## src/rtl/uart_pkg.sv

```systemverilog
// Shared types and constants for the UART loopback block.
package uart_pkg;

  localparam int unsigned FRAME_DATA_BITS = 8;
  localparam logic        LINE_IDLE       = 1'b1;

  typedef enum logic [1:0] {TX_IDLE, TX_START, TX_DATA, TX_STOP} tx_state_e;
  typedef enum logic [1:0] {RX_IDLE, RX_START, RX_DATA, RX_STOP} rx_state_e;

  function automatic int unsigned calc_clks_per_bit(input int unsigned clock_freq,
                                                    input int unsigned baud_rate);
    return clock_freq / baud_rate;
  endfunction

endpackage

```

## src/rtl/uart_rx_core.sv

```systemverilog
// 8N1 receiver: 2-flop synchronizer, start-bit glitch reject, centre sampling, framing check.
module uart_rx_core
  import uart_pkg::*;
#(
  parameter int unsigned CLKS_PER_BIT = 16
) (
  input  logic       clk,
  input  logic       reset,
  input  logic       serial_i,
  output logic [7:0] data_o,
  output logic       valid_o
);

  localparam int unsigned CNT_W = $clog2(CLKS_PER_BIT);

  logic                       sync1_q, sync2_q, prev_q;
  rx_state_e                  state_q;
  logic [CNT_W-1:0]           cnt_q;
  logic [2:0]                 bit_q;
  logic [FRAME_DATA_BITS-1:0] shift_q;
  logic [7:0]                 data_q;
  logic                       valid_q;
  logic                       err_q;

  logic half_end_c, bit_end_c;
  assign half_end_c = (cnt_q == CNT_W'(CLKS_PER_BIT / 2 - 1));
  assign bit_end_c  = (cnt_q == CNT_W'(CLKS_PER_BIT - 1));

  always_ff @(posedge clk) begin
    if (!reset) begin
      sync1_q <= LINE_IDLE;
      sync2_q <= LINE_IDLE;
      prev_q  <= LINE_IDLE;
      state_q <= RX_IDLE;
      cnt_q   <= '0;
      bit_q   <= '0;
      shift_q <= '0;
      data_q  <= '0;
      valid_q <= 1'b0;
      err_q   <= 1'b0;
    end else begin
      sync1_q <= serial_i;
      sync2_q <= sync1_q;
      prev_q  <= sync2_q;
      valid_q <= 1'b0;
      unique case (state_q)
        RX_IDLE: begin
          cnt_q <= '0;
          err_q <= 1'b0;
          if (prev_q && !sync2_q) state_q <= RX_START;
        end
        RX_START: begin
          if (half_end_c) begin
            cnt_q <= '0;
            bit_q <= '0;
            state_q <= sync2_q ? RX_IDLE : RX_DATA;
          end else begin
            cnt_q <= cnt_q + CNT_W'(1);
          end
        end
        RX_DATA: begin
          if (bit_end_c) begin
            cnt_q   <= '0;
            shift_q <= {sync2_q, shift_q[FRAME_DATA_BITS-1:1]};
            if (bit_q == 3'(FRAME_DATA_BITS - 1)) state_q <= RX_STOP;
            else bit_q <= bit_q + 3'(1);
          end else begin
            cnt_q <= cnt_q + CNT_W'(1);
          end
        end
        RX_STOP: begin
          // After a framing error, hold here until the line idles high again.
          if (err_q) begin
            if (sync2_q) state_q <= RX_IDLE;
          end else if (bit_end_c) begin
            cnt_q <= '0;
            if (sync2_q) begin
              data_q  <= shift_q;
              valid_q <= 1'b1;
              state_q <= RX_IDLE;
            end else begin
              err_q <= 1'b1;
            end
          end else begin
            cnt_q <= cnt_q + CNT_W'(1);
          end
        end
        default: state_q <= RX_IDLE;
      endcase
    end
  end

  assign data_o  = data_q;
  assign valid_o = valid_q;

endmodule

```

## src/rtl/top_level_uart.sv

```systemverilog
// UART loopback shell: TX holding register and 8N1 serializer feeding an on-chip receiver.
module top_level_uart
  import uart_pkg::*;
#(
  parameter int unsigned BAUD_RATE  = 9600,
  parameter int unsigned CLOCK_FREQ = 38400000
) (
  input  logic       clk,
  input  logic       reset,
  input  logic [7:0] uart_tx,
  input  logic       start_transmit,
  input  logic       load_data,
  output logic [7:0] uart_rx,
  output logic       valid,
  output logic       tx_done
);

  localparam int unsigned CLKS_PER_BIT = calc_clks_per_bit(CLOCK_FREQ, BAUD_RATE);
  localparam int unsigned CNT_W        = $clog2(CLKS_PER_BIT);

  if (CLKS_PER_BIT < 8) begin : g_bad_rate
    $error("top_level_uart: CLKS_PER_BIT must be >= 8");
  end

  tx_state_e                  tx_state_q;
  logic [CNT_W-1:0]           tx_cnt_q;
  logic [2:0]                 tx_bit_q;
  logic [FRAME_DATA_BITS-1:0] tx_shift_q;
  logic [7:0]                 hold_q;
  logic                       pending_q;
  logic                       tx_line_q;
  logic                       stop_done_q;
  logic                       tx_done_q;

  logic tx_bit_end_c;
  assign tx_bit_end_c = (tx_cnt_q == CNT_W'(CLKS_PER_BIT - 1));

  // Line is driven one cycle after the state, so stop_done_q delays tx_done to match the line.
  always_ff @(posedge clk) begin
    if (!reset) begin
      tx_state_q  <= TX_IDLE;
      tx_cnt_q    <= '0;
      tx_bit_q    <= '0;
      tx_shift_q  <= '0;
      hold_q      <= '0;
      pending_q   <= 1'b0;
      tx_line_q   <= LINE_IDLE;
      stop_done_q <= 1'b0;
      tx_done_q   <= 1'b0;
    end else begin
      stop_done_q <= 1'b0;
      if (stop_done_q) tx_done_q <= 1'b1;
      unique case (tx_state_q)
        TX_IDLE: begin
          tx_line_q <= LINE_IDLE;
          tx_cnt_q  <= '0;
          if (load_data) begin
            hold_q    <= uart_tx;
            pending_q <= 1'b1;
          end else if (pending_q && start_transmit) begin
            tx_state_q <= TX_START;
            tx_shift_q <= hold_q;
            pending_q  <= 1'b0;
            tx_done_q  <= 1'b0;
          end
        end
        TX_START: begin
          tx_line_q <= 1'b0;
          if (tx_bit_end_c) begin
            tx_cnt_q   <= '0;
            tx_bit_q   <= '0;
            tx_state_q <= TX_DATA;
          end else begin
            tx_cnt_q <= tx_cnt_q + CNT_W'(1);
          end
        end
        TX_DATA: begin
          tx_line_q <= tx_shift_q[0];
          if (tx_bit_end_c) begin
            tx_cnt_q   <= '0;
            tx_shift_q <= tx_shift_q >> 1;
            if (tx_bit_q == 3'(FRAME_DATA_BITS - 1)) tx_state_q <= TX_STOP;
            else tx_bit_q <= tx_bit_q + 3'(1);
          end else begin
            tx_cnt_q <= tx_cnt_q + CNT_W'(1);
          end
        end
        TX_STOP: begin
          tx_line_q <= LINE_IDLE;
          if (tx_bit_end_c) begin
            tx_cnt_q    <= '0;
            tx_state_q  <= TX_IDLE;
            stop_done_q <= 1'b1;
          end else begin
            tx_cnt_q <= tx_cnt_q + CNT_W'(1);
          end
        end
        default: tx_state_q <= TX_IDLE;
      endcase
    end
  end

  uart_rx_core #(
    .CLKS_PER_BIT(CLKS_PER_BIT)
  ) u_rx (
    .clk     (clk),
    .reset   (reset),
    .serial_i(tx_line_q),
    .data_o  (uart_rx),
    .valid_o (valid)
  );

  assign tx_done = tx_done_q;

endmodule

```

## config.mk

```make
export PLATFORM = asap7
export DESIGN_NAME = top_level_uart
export DESIGN_NICKNAME = d
export VERILOG_FILES = /design/src/rtl/uart_pkg.sv /design/src/rtl/uart_rx_core.sv /design/src/rtl/top_level_uart.sv
export SDC_FILE = /design/constraint.sdc
export NUM_CORES = 1
export LEC_CHECK = 0
export ABC_AREA = 1
export BUFFER_PORTS_ARGS = -buffer_cell BUFx2_ASAP7_75t_R
export CORE_UTILIZATION = 40
export CORNER = TC
export CTS_CLUSTER_DIAMETER = 10
export CTS_CLUSTER_SIZE = 28
export DETAILED_ROUTE_END_ITERATION = 6
export PLACE_DENSITY = 0.62
export SLEW_MARGIN = 20
export SYNTH_ARGS = -nofsm -noshare
export SYNTH_HDL_FRONTEND = slang
export SYNTH_SLANG_ARGS = --single-unit
```

## constraint.sdc

```tcl
# times in ps, capacitances in fF
create_clock -name clk -period 470 [get_ports clk]
set_clock_uncertainty 20 [all_clocks]
set_input_delay 94 -clock clk [delete_from_list [all_inputs] [get_ports clk]]
set_output_delay 94 -clock clk [all_outputs]
set_load 0.5 [all_outputs]
```

Word-level counts from Yosys, hierarchy flattened
Cells that the tools add are included.
{ "totals": {"out_inout_bits": 10, "inputBits": 12, "ff_bits": 75, "elab_cells": 122} }
{ "op_classes": {"muxes": 47, "n_eq_ne": 25, "addsub": 4, "n_bitwise": 4, "n_reduce_logical": 23} }
{ "op_table": {"columns": ["cell", "n"], "rows": [
  ["12-bit 2-to-1 mux", 4],
  ["12-bit case mux with 4 select lines", 1],
  ["2-bit 2-to-1 mux", 14],
  ["12-bit by 1-bit adder with 12-bit output, second input constant", 2],
  ["12-bit equality test, second input constant", 2],
  ["8-bit 2-to-1 mux", 3],
  ["12-bit case mux with 2 select lines", 1],
  ["3-bit 2-to-1 mux", 6],
  ["2-bit inequality test, second input constant", 9],
  ["2-bit case mux with 4 select lines", 2],
  ["8-bit case mux with 2 select lines", 1],
  ["4-bit AND reduction", 4],
  ["12-bit by 11-bit equality test with 1-bit output, second input constant", 1],
  ["3-bit case mux with 2 select lines", 2],
  ["1-bit 2-to-1 mux", 11],
  ["2-bit nonzero test", 5],
  ["2-bit equality test, second input constant", 4],
  ["2-bit by 1-bit inequality test with 1-bit output, second input constant", 4],
  ["2-bit AND reduction", 4],
  ["3-bit by 1-bit adder with 3-bit output, second input constant", 2],
  ["3-bit equality test, second input constant", 2],
  ["6-bit AND reduction", 1],
  ["5-bit AND reduction", 1],
  ["2-bit by 1-bit equality test with 1-bit output, second input constant", 2],
  ["10 further kinds", 15]
]} }

Depth between registers and ports, before layout
Gate-level depths: netlist of run 1.
{ "depth": {"word_depth": 4, "depth_mapped": 9, "depth_no_buf": 8} }

Modules after synthesis
Synthesis of run 1 repeated with hierarchy kept, for this count alone.
{ "unflattened": {"cells_unflattened": 455, "area_unflattened_um2": 58.466} }
{ "modules_own_cells": {"columns": ["module", "cells_per_inst", "area_per_inst_um2", "n_inst"], "rows": [
  ["uart_rx_core", 248, 31.347, 1],
  ["top_level_uart", 207, 27.119, 1]
]} }

Worst setup path before layout of run 1
OpenSTA, ideal clock, no wires.
{ "synth_path": {"kind": "input to register", "start": "input start_transmit", "end": "register tx_shift_q[7]", "path_slack_ps": 191.7, "t_arrival_ps": 236.8, "n_path_buf": 1, "cell_stages": 7, "setup_time_ps": 21.5, "t_required_ps": 428.5, "path_cell_list": "AND2x2 AO21x1 AND2x2 BUFx4f INVx2 OAI21x1 AOI21x1"} }
{ "synth_via": {"elab_chain_cells": 3} }
{ "synth_rtl": {"columns": ["item", "line", "text"], "rows": [
  ["from (decl)", "top_level_uart.sv:11", "input logic start_transmit,"],
  ["1-bit logical AND", "top_level_uart.sv:60", "end else if (pending_q && start_transmit) begin"],
  ["2-bit inequality test (no line)", null, null],
  ["4-bit AND reduction (no line)", null, null],
  ["to (signal assigned)", "top_level_uart.sv:62", "tx_shift_q <= hold_q;"],
  ["to (signal assigned)", "top_level_uart.sv:81", "tx_shift_q <= tx_shift_q >> 1;"],
  ["to (decl)", "top_level_uart.sv:28", "logic [FRAME_DATA_BITS-1:0] tx_shift_q;"]
]} }
Every way passes these cells.
A chain may end at the register's enable or synchronous reset.

Worst setup path after layout of run 1
{ "layout_path": {"start": "register u_rx.cnt_q[6]", "end": "register u_rx.cnt_q[9]"} }
{ "layout_via": {"elab_chain_cells": 4, "elab_cells_between_ends": 7, "cone_classes": "add/sub: 1; eq/ne: 2; mux: 4"} }
{ "layout_rtl": {"columns": ["item", "line", "text"], "rows": [
  ["from (decl)", "uart_rx_core.sv:18", "logic [CNT_W-1:0] cnt_q;"],
  ["from (signal assigned)", "uart_rx_core.sv:58", "cnt_q <= cnt_q + CNT_W'(1);"],
  ["from (signal assigned)", "uart_rx_core.sv:68", "cnt_q <= cnt_q + CNT_W'(1);"],
  ["from (signal assigned)", "uart_rx_core.sv:85", "cnt_q <= cnt_q + CNT_W'(1);"],
  ["12-bit by 1-bit adder with 12-bit output or 12-bit equality test (tied branches)", null, null],
  ["12-bit 2-to-1 mux", "uart_rx_core.sv:62, uart_rx_core.sv:75", null],
  ["12-bit 2-to-1 mux", "uart_rx_core.sv:73", "if (err_q) begin"],
  ["12-bit case mux with 4 select lines *", "uart_rx_core.sv:46", "unique case (state_q)"]
]} }
Mark *: on every way between the ends. The rest lies on a longest branch, timed or not. The select of a mux whose other input is x is not followed.

==> run summary, run 1 <==
R2R depth: 6
Commonest cells post-synth: DFFHQNx1, INVx1, NOR2x1
H-tree levels: 3
TNS Setup: 0 ps
routed vias: 3607
RSZ-0062 raised after global routing: false
status: finished, final reports clean
clock network power share: 23.2%
count leader, synth: DFFHQNx1
P_int: 292.5 uW
DRT Pass-1 Iters: 2
largest net degree at the start of global routing: 37
Syn Nets: 489
Pins Over Slew Limit: 0
Final Hold Fails: 0
Required @ worst endpoint: 505 ps
Syn-to-layout area delta: 6.215%
Synth cell types: 30
Critical Path End Type: register
slack of the worst reg-to-reg path: 136 ps
Seq pwr share: 49.9%
Worst R2R End: u_rx.cnt_q[9]
Max VDD drop: 1.871 mV
Psw: 154.9 uW
static leakage: 0.05431 uW
Post-CTS Hold Buffers: 0
Synth top area share: 36.14%
number of gates resized after CTS: 0
Initial Utilization: 40.64%
count of max-cap constraint violations: 0
main area contributors after synthesis: DFFHQNx1, NOR2x1, AOI21x1
layout cell share with drive strength beyond 1: 22.06%
Core Util, Final: 43.16%
post-synth top area cell: DFFHQNx1
Startpoint Class: register
FF+latch count, synth: 75
Ys Warns: 1
1st-iter DRT viols: 88
Cells on Worst Hold Path: 1
number of diodes: 0
clk root buf: BUFx4
Die W: 14.30 um
setup bufs post-CTS: 0
CTS max path bufs: 2
Max stage delay on crit path: 88 ps
syn_area_per_cell: 0.1269 um2
num ports: 22
final setup violation count: 0
fmax: 2995 MHz
# DRC: 0
CTS tree: done
post-layout min period: 333.9 ps
dpl hpwl: 672.5 um
Post-Syn Instances: 477
power share of the combinational group: 26.9%
worst path arrival time: 369 ps
Site Rows: 45
cts bufs inserted: 9
fin crit share: 71.05%
Worst-Margin Slew: 165.1 ps
Placer Congestion: 0.5152
GR Overflow Total: 0
routed len/inst: 1.539 um
CP Max Fanout: 18
Antenna Nets Post-Route: 0
Cell Chain, Critical Path: AND2x2, NAND2x2, NOR3x2, NOR2x2, OAI21x1, NOR2x1
post-synth design cell area: 60.52 um2
first-pass GRT wire length: 1564 um
ys flop type: DFFHQNx1
Async S/R FF share, synth: 0%
crit path capture: u_rx.cnt_q[9]
vias in the first global route: 3605
Switching Share: 34.62%
Layout Nets: 505
Critical R2R Launch: u_rx.cnt_q[6]
full die area: 204.5 um2
GRT Resource Usage Total: 5.725%
Core Area: 148.9 um2
pwr/cell area: 6960 mW/mm2
Worst-path clk slew: 21 ps
Worst Setup Path Type: reg2reg
Hold Path Class: reg2reg
CP max-delay cell: DFFHQNx1
Worst-Skew Late Latency: 62 ps
Port Buffers: 21
Clock Sink Count: 75
worst rel slew slack: 48.40%
drt via density: 6.176
crit path launch: u_rx.cnt_q[6]
register area share after synthesis: 36.14%
WL final: 899 um
Die Y: 14.30 um
-- per-layer routing --
metal  global-route usage [%]  vias up  wire length [um]
M7                          0        -                 0
M3                      11.65       80               450
M2                      12.30     1948               380
M1                          -     1561                 -
M5                      1.674        0                17
M6                          0        0                 0
M4                      2.141       18                50
-- sequential cells by signal, indices dropped and copies added, names as in the netlist, 2 cells and up --
name and flops:
u_rx.bit_q 3, u_rx.state_q 2, u_rx.shift_q 8, tx_shift_q 8, hold_q 8, tx_bit_q 3
tx_cnt_q 12, u_rx.cnt_q 12, tx_state_q 2, u_rx.data_o 8
-- cell type report --
class / instances / area [um2]
Timing Repair Buffer: 24 / 1.793
Multi-Input combinational cell: 309 / 33.45
Sequential cell: 75 / 21.87
Inverter: 74 / 3.324
Clock buffer: 12 / 1.225
Tap cell: 90 / 2.624
Fill cell: 748 / 84.65
-- power by group through the flow --
stage / Clock, uW / Combinational, uW / Sequential, uW
after floorplan: 0 / 125 / 224
after global placement: 0 / 120 / 231
after detailed placement: 0 / 121 / 232
after CTS: 106 / 121 / 223
after global routing: 112 / 128 / 224
final: 104 / 120 / 223
-- worst max-delay path, delay by kind of cell (launching register included) --
| family | cells | cell delay [ps] |
|---|---|---|
| compound gates | 1 | 74 |
| flops | 1 | 88 |
| simple gates | 5 | 138 |
-- per-stage QoR --
stage	hold slack, ps	setup slack (ps)	area, um2	std cells	total power (uW)
global route	26.71	125.7	64.28	584	463.8
CTS	26.01	135.5	64.28	584	450.5
floorplan	25.68	191.7	60.52	477	349.0
finish	25.62	136.1	64.28	584	447.4
global placement	25.82	143.9	63.06	572	351.5
detailed placement	25.98	141.4	63.06	572	352.4
-- worst min-delay path by stage --
stage,slack [ps],end,startpoint
after floorplan,26,u_rx.sync1_q,tx_line_q
after global placement,26,u_rx.sync2_q,u_rx.sync1_q
after detailed placement,26,u_rx.sync2_q,u_rx.sync1_q
after CTS,26,u_rx.sync2_q,u_rx.sync1_q
after global routing,27,u_rx.sync2_q,u_rx.sync1_q
final,26,u_rx.sync2_q,u_rx.sync1_q
-- cell usage in the layout (no fill, tap or decap), types with 3 or more instances in the layout --
cell      count
INVx2         4
AND2x4        3
OAI21x1      25
NOR2x1       66
XOR2x2        5
AOI21x1      31
INVx1        69
BUFx3         3
NAND2x2       4
AND3x1       19
NOR3x2        3
OR3x1         9
OA21x2       21
NAND3x1      20
OA211x2      10
NAND2x1      33
BUFx2        22
NOR3x1        8
DFFHQNx1     75
OR4x1         3
NOR2x2        7
BUFx4         9
AO21x1       21
AND2x2       12
AND4x1        5
-- cells by family (layout without fill, tap and decap cells) --
| group | Yosys count | after routing | share of synthesized area [%] |
|---|---|---|---|
| buffers and inverters | 93 | 110 | 8.600 |
| and+or+nand+nor | 193 | 193 | 33.82 |
| DFF | 75 | 75 | 36.14 |
| xor gates and xnor gates | 7 | 7 | 1.855 |
| AOI/OAI and AO/OA | 109 | 109 | 19.59 |
Note: power is estimated with default switching activity, not from simulation.
==> run 2: changes to the inputs <==
==> constraint.sdc (replaced) <==
# times in ps, capacitances in fF
create_clock -name clk -period 320 [get_ports clk]
set_clock_uncertainty 20 [all_clocks]
set_input_delay 64 -clock clk [delete_from_list [all_inputs] [get_ports clk]]
set_output_delay 64 -clock clk [all_outputs]
set_load 0.5 [all_outputs]
==> run summary, run 2 (synthesized netlist as in run 1, its figures left out) <==
drt via density: 6.189
Layout Nets: 515
Worst-Margin Slew: 138.1 ps
clk root buf: BUFx4
routed len/inst: 1.550 um
full die area: 204.5 um2
layout cell share with drive strength beyond 1: 24.21%
Largest regs: tx_cnt_q (12), u_rx.cnt_q (12)
Top delay family on crit path: simple AND/OR/NAND/NOR gates
worst rel slew slack: 56.83%
most common cell after layout, fill and taps aside: DFFHQNx1
Die Y: 14.30 um
routed vias: 3701
Startpoint Class: register
num ports: 22
M2 WL: 373 um
CP Max Fanout: 8
setup bufs post-CTS: 0
GRT Resource Usage Total: 5.857%
1st-iter DRT viols: 58
# DRC: 0
WL final: 927 um
pwr/cell area: 11110 mW/mm2
M3 wire len: 482 um
dpl hpwl: 694.8 um
Critical R2R Launch: u_rx.state_q[0]
GR Overflow Total: 0
Site Rows: 45
CTS max path bufs: 2
Antenna Nets Post-Route: 0
M4 WL: 53 um
CTS tree: done
final setup violation count: 0
cts bufs inserted: 9
post-layout min period: 295.6 ps
Clock Sink Count: 75
Core Area: 148.9 um2
largest net degree at the start of global routing: 37
count of max-cap constraint violations: 0
Max stage delay on crit path: 86 ps
most frequent cells in the layout: DFFHQNx1, INVx1, NOR2x1
Cell Chain, Critical Path: NOR2x1, NAND2x1, NOR2x2, AND3x1, AOI21x1, OA21x2
number of gates resized after CTS: 0
crit path launch: u_rx.state_q[0]
Worst Setup Path Type: reg2reg
worst path arrival time: 328 ps
Tot Pwr: 736.1 uW
Worst-Skew Late Latency: 64 ps
Final Hold Fails: 0
DRT Pass-1 Iters: 4
Die W: 14.30 um
Syn-to-layout area delta: 9.443%
number of diodes: 0
Placer Congestion: 0.5134
RSZ-0062 raised after global routing: false
fin crit share: 92.38%
Initial Utilization: 40.64%
Port Buffers: 21
status: finished, final reports clean
H-tree levels: 3
Hold Path Class: reg2reg
CP max-delay cell: DFFHQNx1
fmax: 3383 MHz
Max VDD drop: 3.068 mV
Hold Startpoint: u_rx.sync1_q
Post-CTS Hold Buffers: 0
static leakage: 0.05786 uW
Critical Path End Type: register
first-pass GRT wire length: 1587 um
Pins Over Slew Limit: 0
Worst Path Buf+Inv: 0
Required @ worst endpoint: 352 ps
Worst-path clk slew: 23 ps
vias in the first global route: 3654
TNS Setup: 0 ps
==> run 2: cell count changes in the layout (fill, tap and decap cells not counted), sizes merged <==
cell / delta
INV: +1
BUF: +13
==> run 2: area by class of cell <==
cell class / count / area (um2)
clock buffers: 15 / 2.114
clock inverters: 1 / 0.07290
fillers: 723 / 82.70
inverters: 74 / 3.324
multi-input cells: 309 / 33.45
flip-flops and latches: 75 / 21.87
well taps: 90 / 2.624
repair buffers: 34 / 2.785
==> run 2: power breakdown <==
group	total (uW)	internal (uW)	leakage (uW)	switching, uW
clock network	224	126	0.00289	98.4
registers	325	307	0.0165	18.3
logic	187	63.4	0.0385	124
==> run 2: stage by stage <==
step | worst slack (ps) | instance area (um2) | hold WS, ps | std cells | util, %
2_1_floorplan | 44.39 | 60.52 | 25.68 | 477 | -
3_3_place_gp | 27.79 | 64.05 | 25.94 | 582 | 43.01
3_5_place_dp | 22.57 | 64.05 | 26.56 | 582 | 43.01
4_1_cts | 23.35 | 66.24 | 26.38 | 598 | 44.47
5_1_grt | 13.64 | 66.24 | 25.09 | 598 | 44.47
6_report | 24.38 | 66.24 | 26.02 | 598 | 44.47
==> run 2: final timing paths <==
kind	to	cells after the start	slack (ps)
setup / recovery	u_rx.data_o[7]	6	24
hold / removal	u_rx.sync2_q	1	26
setup reg to reg	u_rx.data_o[7]	6	24
hold reg to reg	u_rx.sync2_q	1	26
==> run 2: per-layer routing <==
layer,vias up,share of wire [%],global-route usage (%)
M7,-,0,0
M1,1585,-,-
M3,104,52,12.41
M5,0,1.8,1.694
M6,0,0,0
M2,1995,40,12.03
M4,17,5.7,2.180
==> run 3: changes to the inputs <==
--- a/config.mk
+++ b/config.mk
@@ -7,10 +7,11 @@
 export LEC_CHECK = 0
 export ABC_AREA = 1
 export BUFFER_PORTS_ARGS = -buffer_cell BUFx2_ASAP7_75t_R
+export CORE_MARGIN = 2
 export CORE_UTILIZATION = 40
 export CORNER = TC
 export CTS_CLUSTER_DIAMETER = 10
-export CTS_CLUSTER_SIZE = 28
+export CTS_CLUSTER_SIZE = 25
 export DETAILED_ROUTE_END_ITERATION = 6
 export PLACE_DENSITY = 0.62
 export SLEW_MARGIN = 20
==> constraint.sdc (replaced) <==
# times in ps, capacitances in fF
create_clock -name clk -period 330 [get_ports clk]
set_clock_uncertainty 20 [all_clocks]
set_input_delay 66 -clock clk [delete_from_list [all_inputs] [get_ports clk]]
set_output_delay 66 -clock clk [all_outputs]
set_load 0.5 [all_outputs]
==> run summary, run 3 (synthesized netlist as in run 1, its figures left out) <==
post-layout min period: 290.9 ps
final setup violation count: 0
Worst Path Buf+Inv: 2
status: finished, final reports clean
clock network power share: 23.3%
Pins Over Slew Limit: 0
Max stage delay on crit path: 80 ps
1st-iter DRT viols: 58
Syn-to-layout area delta: 7.443%
DRT Pass-1 Iters: 4
routed vias: 3566
worst rel slew slack: 60.95%
fmax: 3438 MHz
CTS max path bufs: 2
number of diodes: 0
Placer Congestion: 0.5427
full die area: 265.7 um2
Psw: 219.7 uW
P_int: 425.8 uW
placed inst area: 63.79 um2
Highest Signal Layer: M5
GRT Resource Usage Total: 4.353%
count of max-cap constraint violations: 0
num ports: 22
number of gates resized after CTS: 0
Worst-Margin Slew: 125.0 ps
most common cell after layout, fill and taps aside: DFFHQNx1
Post-CTS Hold Buffers: 0
# DRC: 0
dpl hpwl: 670.8 um
Required @ worst endpoint: 358 ps
M3 wire len: 423 um
final instance area: 65.03 um2
pwr/cell area: 9928 mW/mm2
Seq pwr share: 48.2%
Worst-Skew Late Latency: 63 ps
GR Overflow Total: 0
Site Rows: 44
Startpoint Class: register
cts bufs inserted: 9
vias in the first global route: 3441
Switching Share: 34.04%
TNS Setup: 0 ps
WL final: 888 um
routed len/inst: 1.505 um
Max VDD drop: 2.287 mV
Worst-path clk slew: 22 ps
power share of the combinational group: 28.5%
static leakage: 0.05598 uW
setup bufs post-CTS: 0
Antenna Nets Post-Route: 0
Tot Pwr: 645.6 uW
clk root buf: BUFx4
RSZ-0062 raised after global routing: false
Die Y: 16.30 um
CTS tree: done
Port Buffers: 21
Critical Path End Type: register
Core Area: 145.0 um2
worst path arrival time: 319 ps
Largest regs: tx_cnt_q (12), u_rx.cnt_q (12)
H-tree levels: 3
M4 WL: 72 um
Clock Sink Count: 75
Layout Nets: 514
drt via density: 6.044
Top delay family on crit path: simple AND/OR/NAND/NOR gates
largest net degree at the start of global routing: 37
most frequent cells in the layout: DFFHQNx1, INVx1, NOR2x1
Final Hold Fails: 0
Cell Chain, Critical Path: INVx2, NOR2x1, OAI21x1, NAND2x1, INVx1, OR4x1, AOI21x1
Die W: 16.30 um
Hold Path Class: reg2reg
first-pass GRT wire length: 1529 um
Initial Utilization: 41.74%
M2 WL: 379 um
CP Max Fanout: 6
CP max-delay cell: DFFHQNx1
layout cell share with drive strength beyond 1: 23.31%
Worst Setup Path Type: reg2reg
fin crit share: 88.14%
==> run 3: cell type report <==
type                    count  area [um2]
clock buffers              11       1.239
repair buffers             33       2.581
inverters                  74       3.324
fillers                   753       79.96
flip-flops and latches     75       21.87
multi-input cells         309       33.45
well taps                  88       2.566
==> run 3: final timing paths <==
| kind | startpoint | end | slack [ps] | cells after the start |
|---|---|---|---|---|
| worst max-delay path | tx_state_q[0] | tx_bit_q[0] | 39 | 7 |
| worst min-delay path | u_rx.sync1_q | u_rx.sync2_q | 24 | 1 |
| worst max register to register | tx_state_q[0] | tx_bit_q[0] | 39 | 7 |
| worst min register to register | u_rx.sync1_q | u_rx.sync2_q | 24 | 1 |
==> run 3: layer usage <==
metal	global-route usage, %	vias up
M7	0	-
M6	0	0
M5	1.037	0
M4	2.528	16
M3	8.512	113
M2	9.140	1859
M1	-	1578
==> run 3: power groups by stage <==
| stage | Sequential, uW | Combinational, uW | Clock (uW) |
|---|---|---|---|
| final | 311 | 184 | 151 |
| after detailed placement | 323 | 185 | 0 |
| after floorplan | 319 | 178 | 0 |
| after CTS | 311 | 185 | 155 |
| after global placement | 322 | 184 | 0 |
| after global routing | 312 | 194 | 163 |
==> run 3: stage by stage <==
step	util [%]	hold WS (ps)	setup WS [ps]	cells
final	44.85	23.64	39.15	590
after floorplan	-	25.68	54.39	477
after CTS	44.85	24.18	39.69	590
after global placement	44.00	26.13	40.24	579
after detailed placement	44.00	26.04	40.97	579
after global routing	44.85	24.99	27.79	590
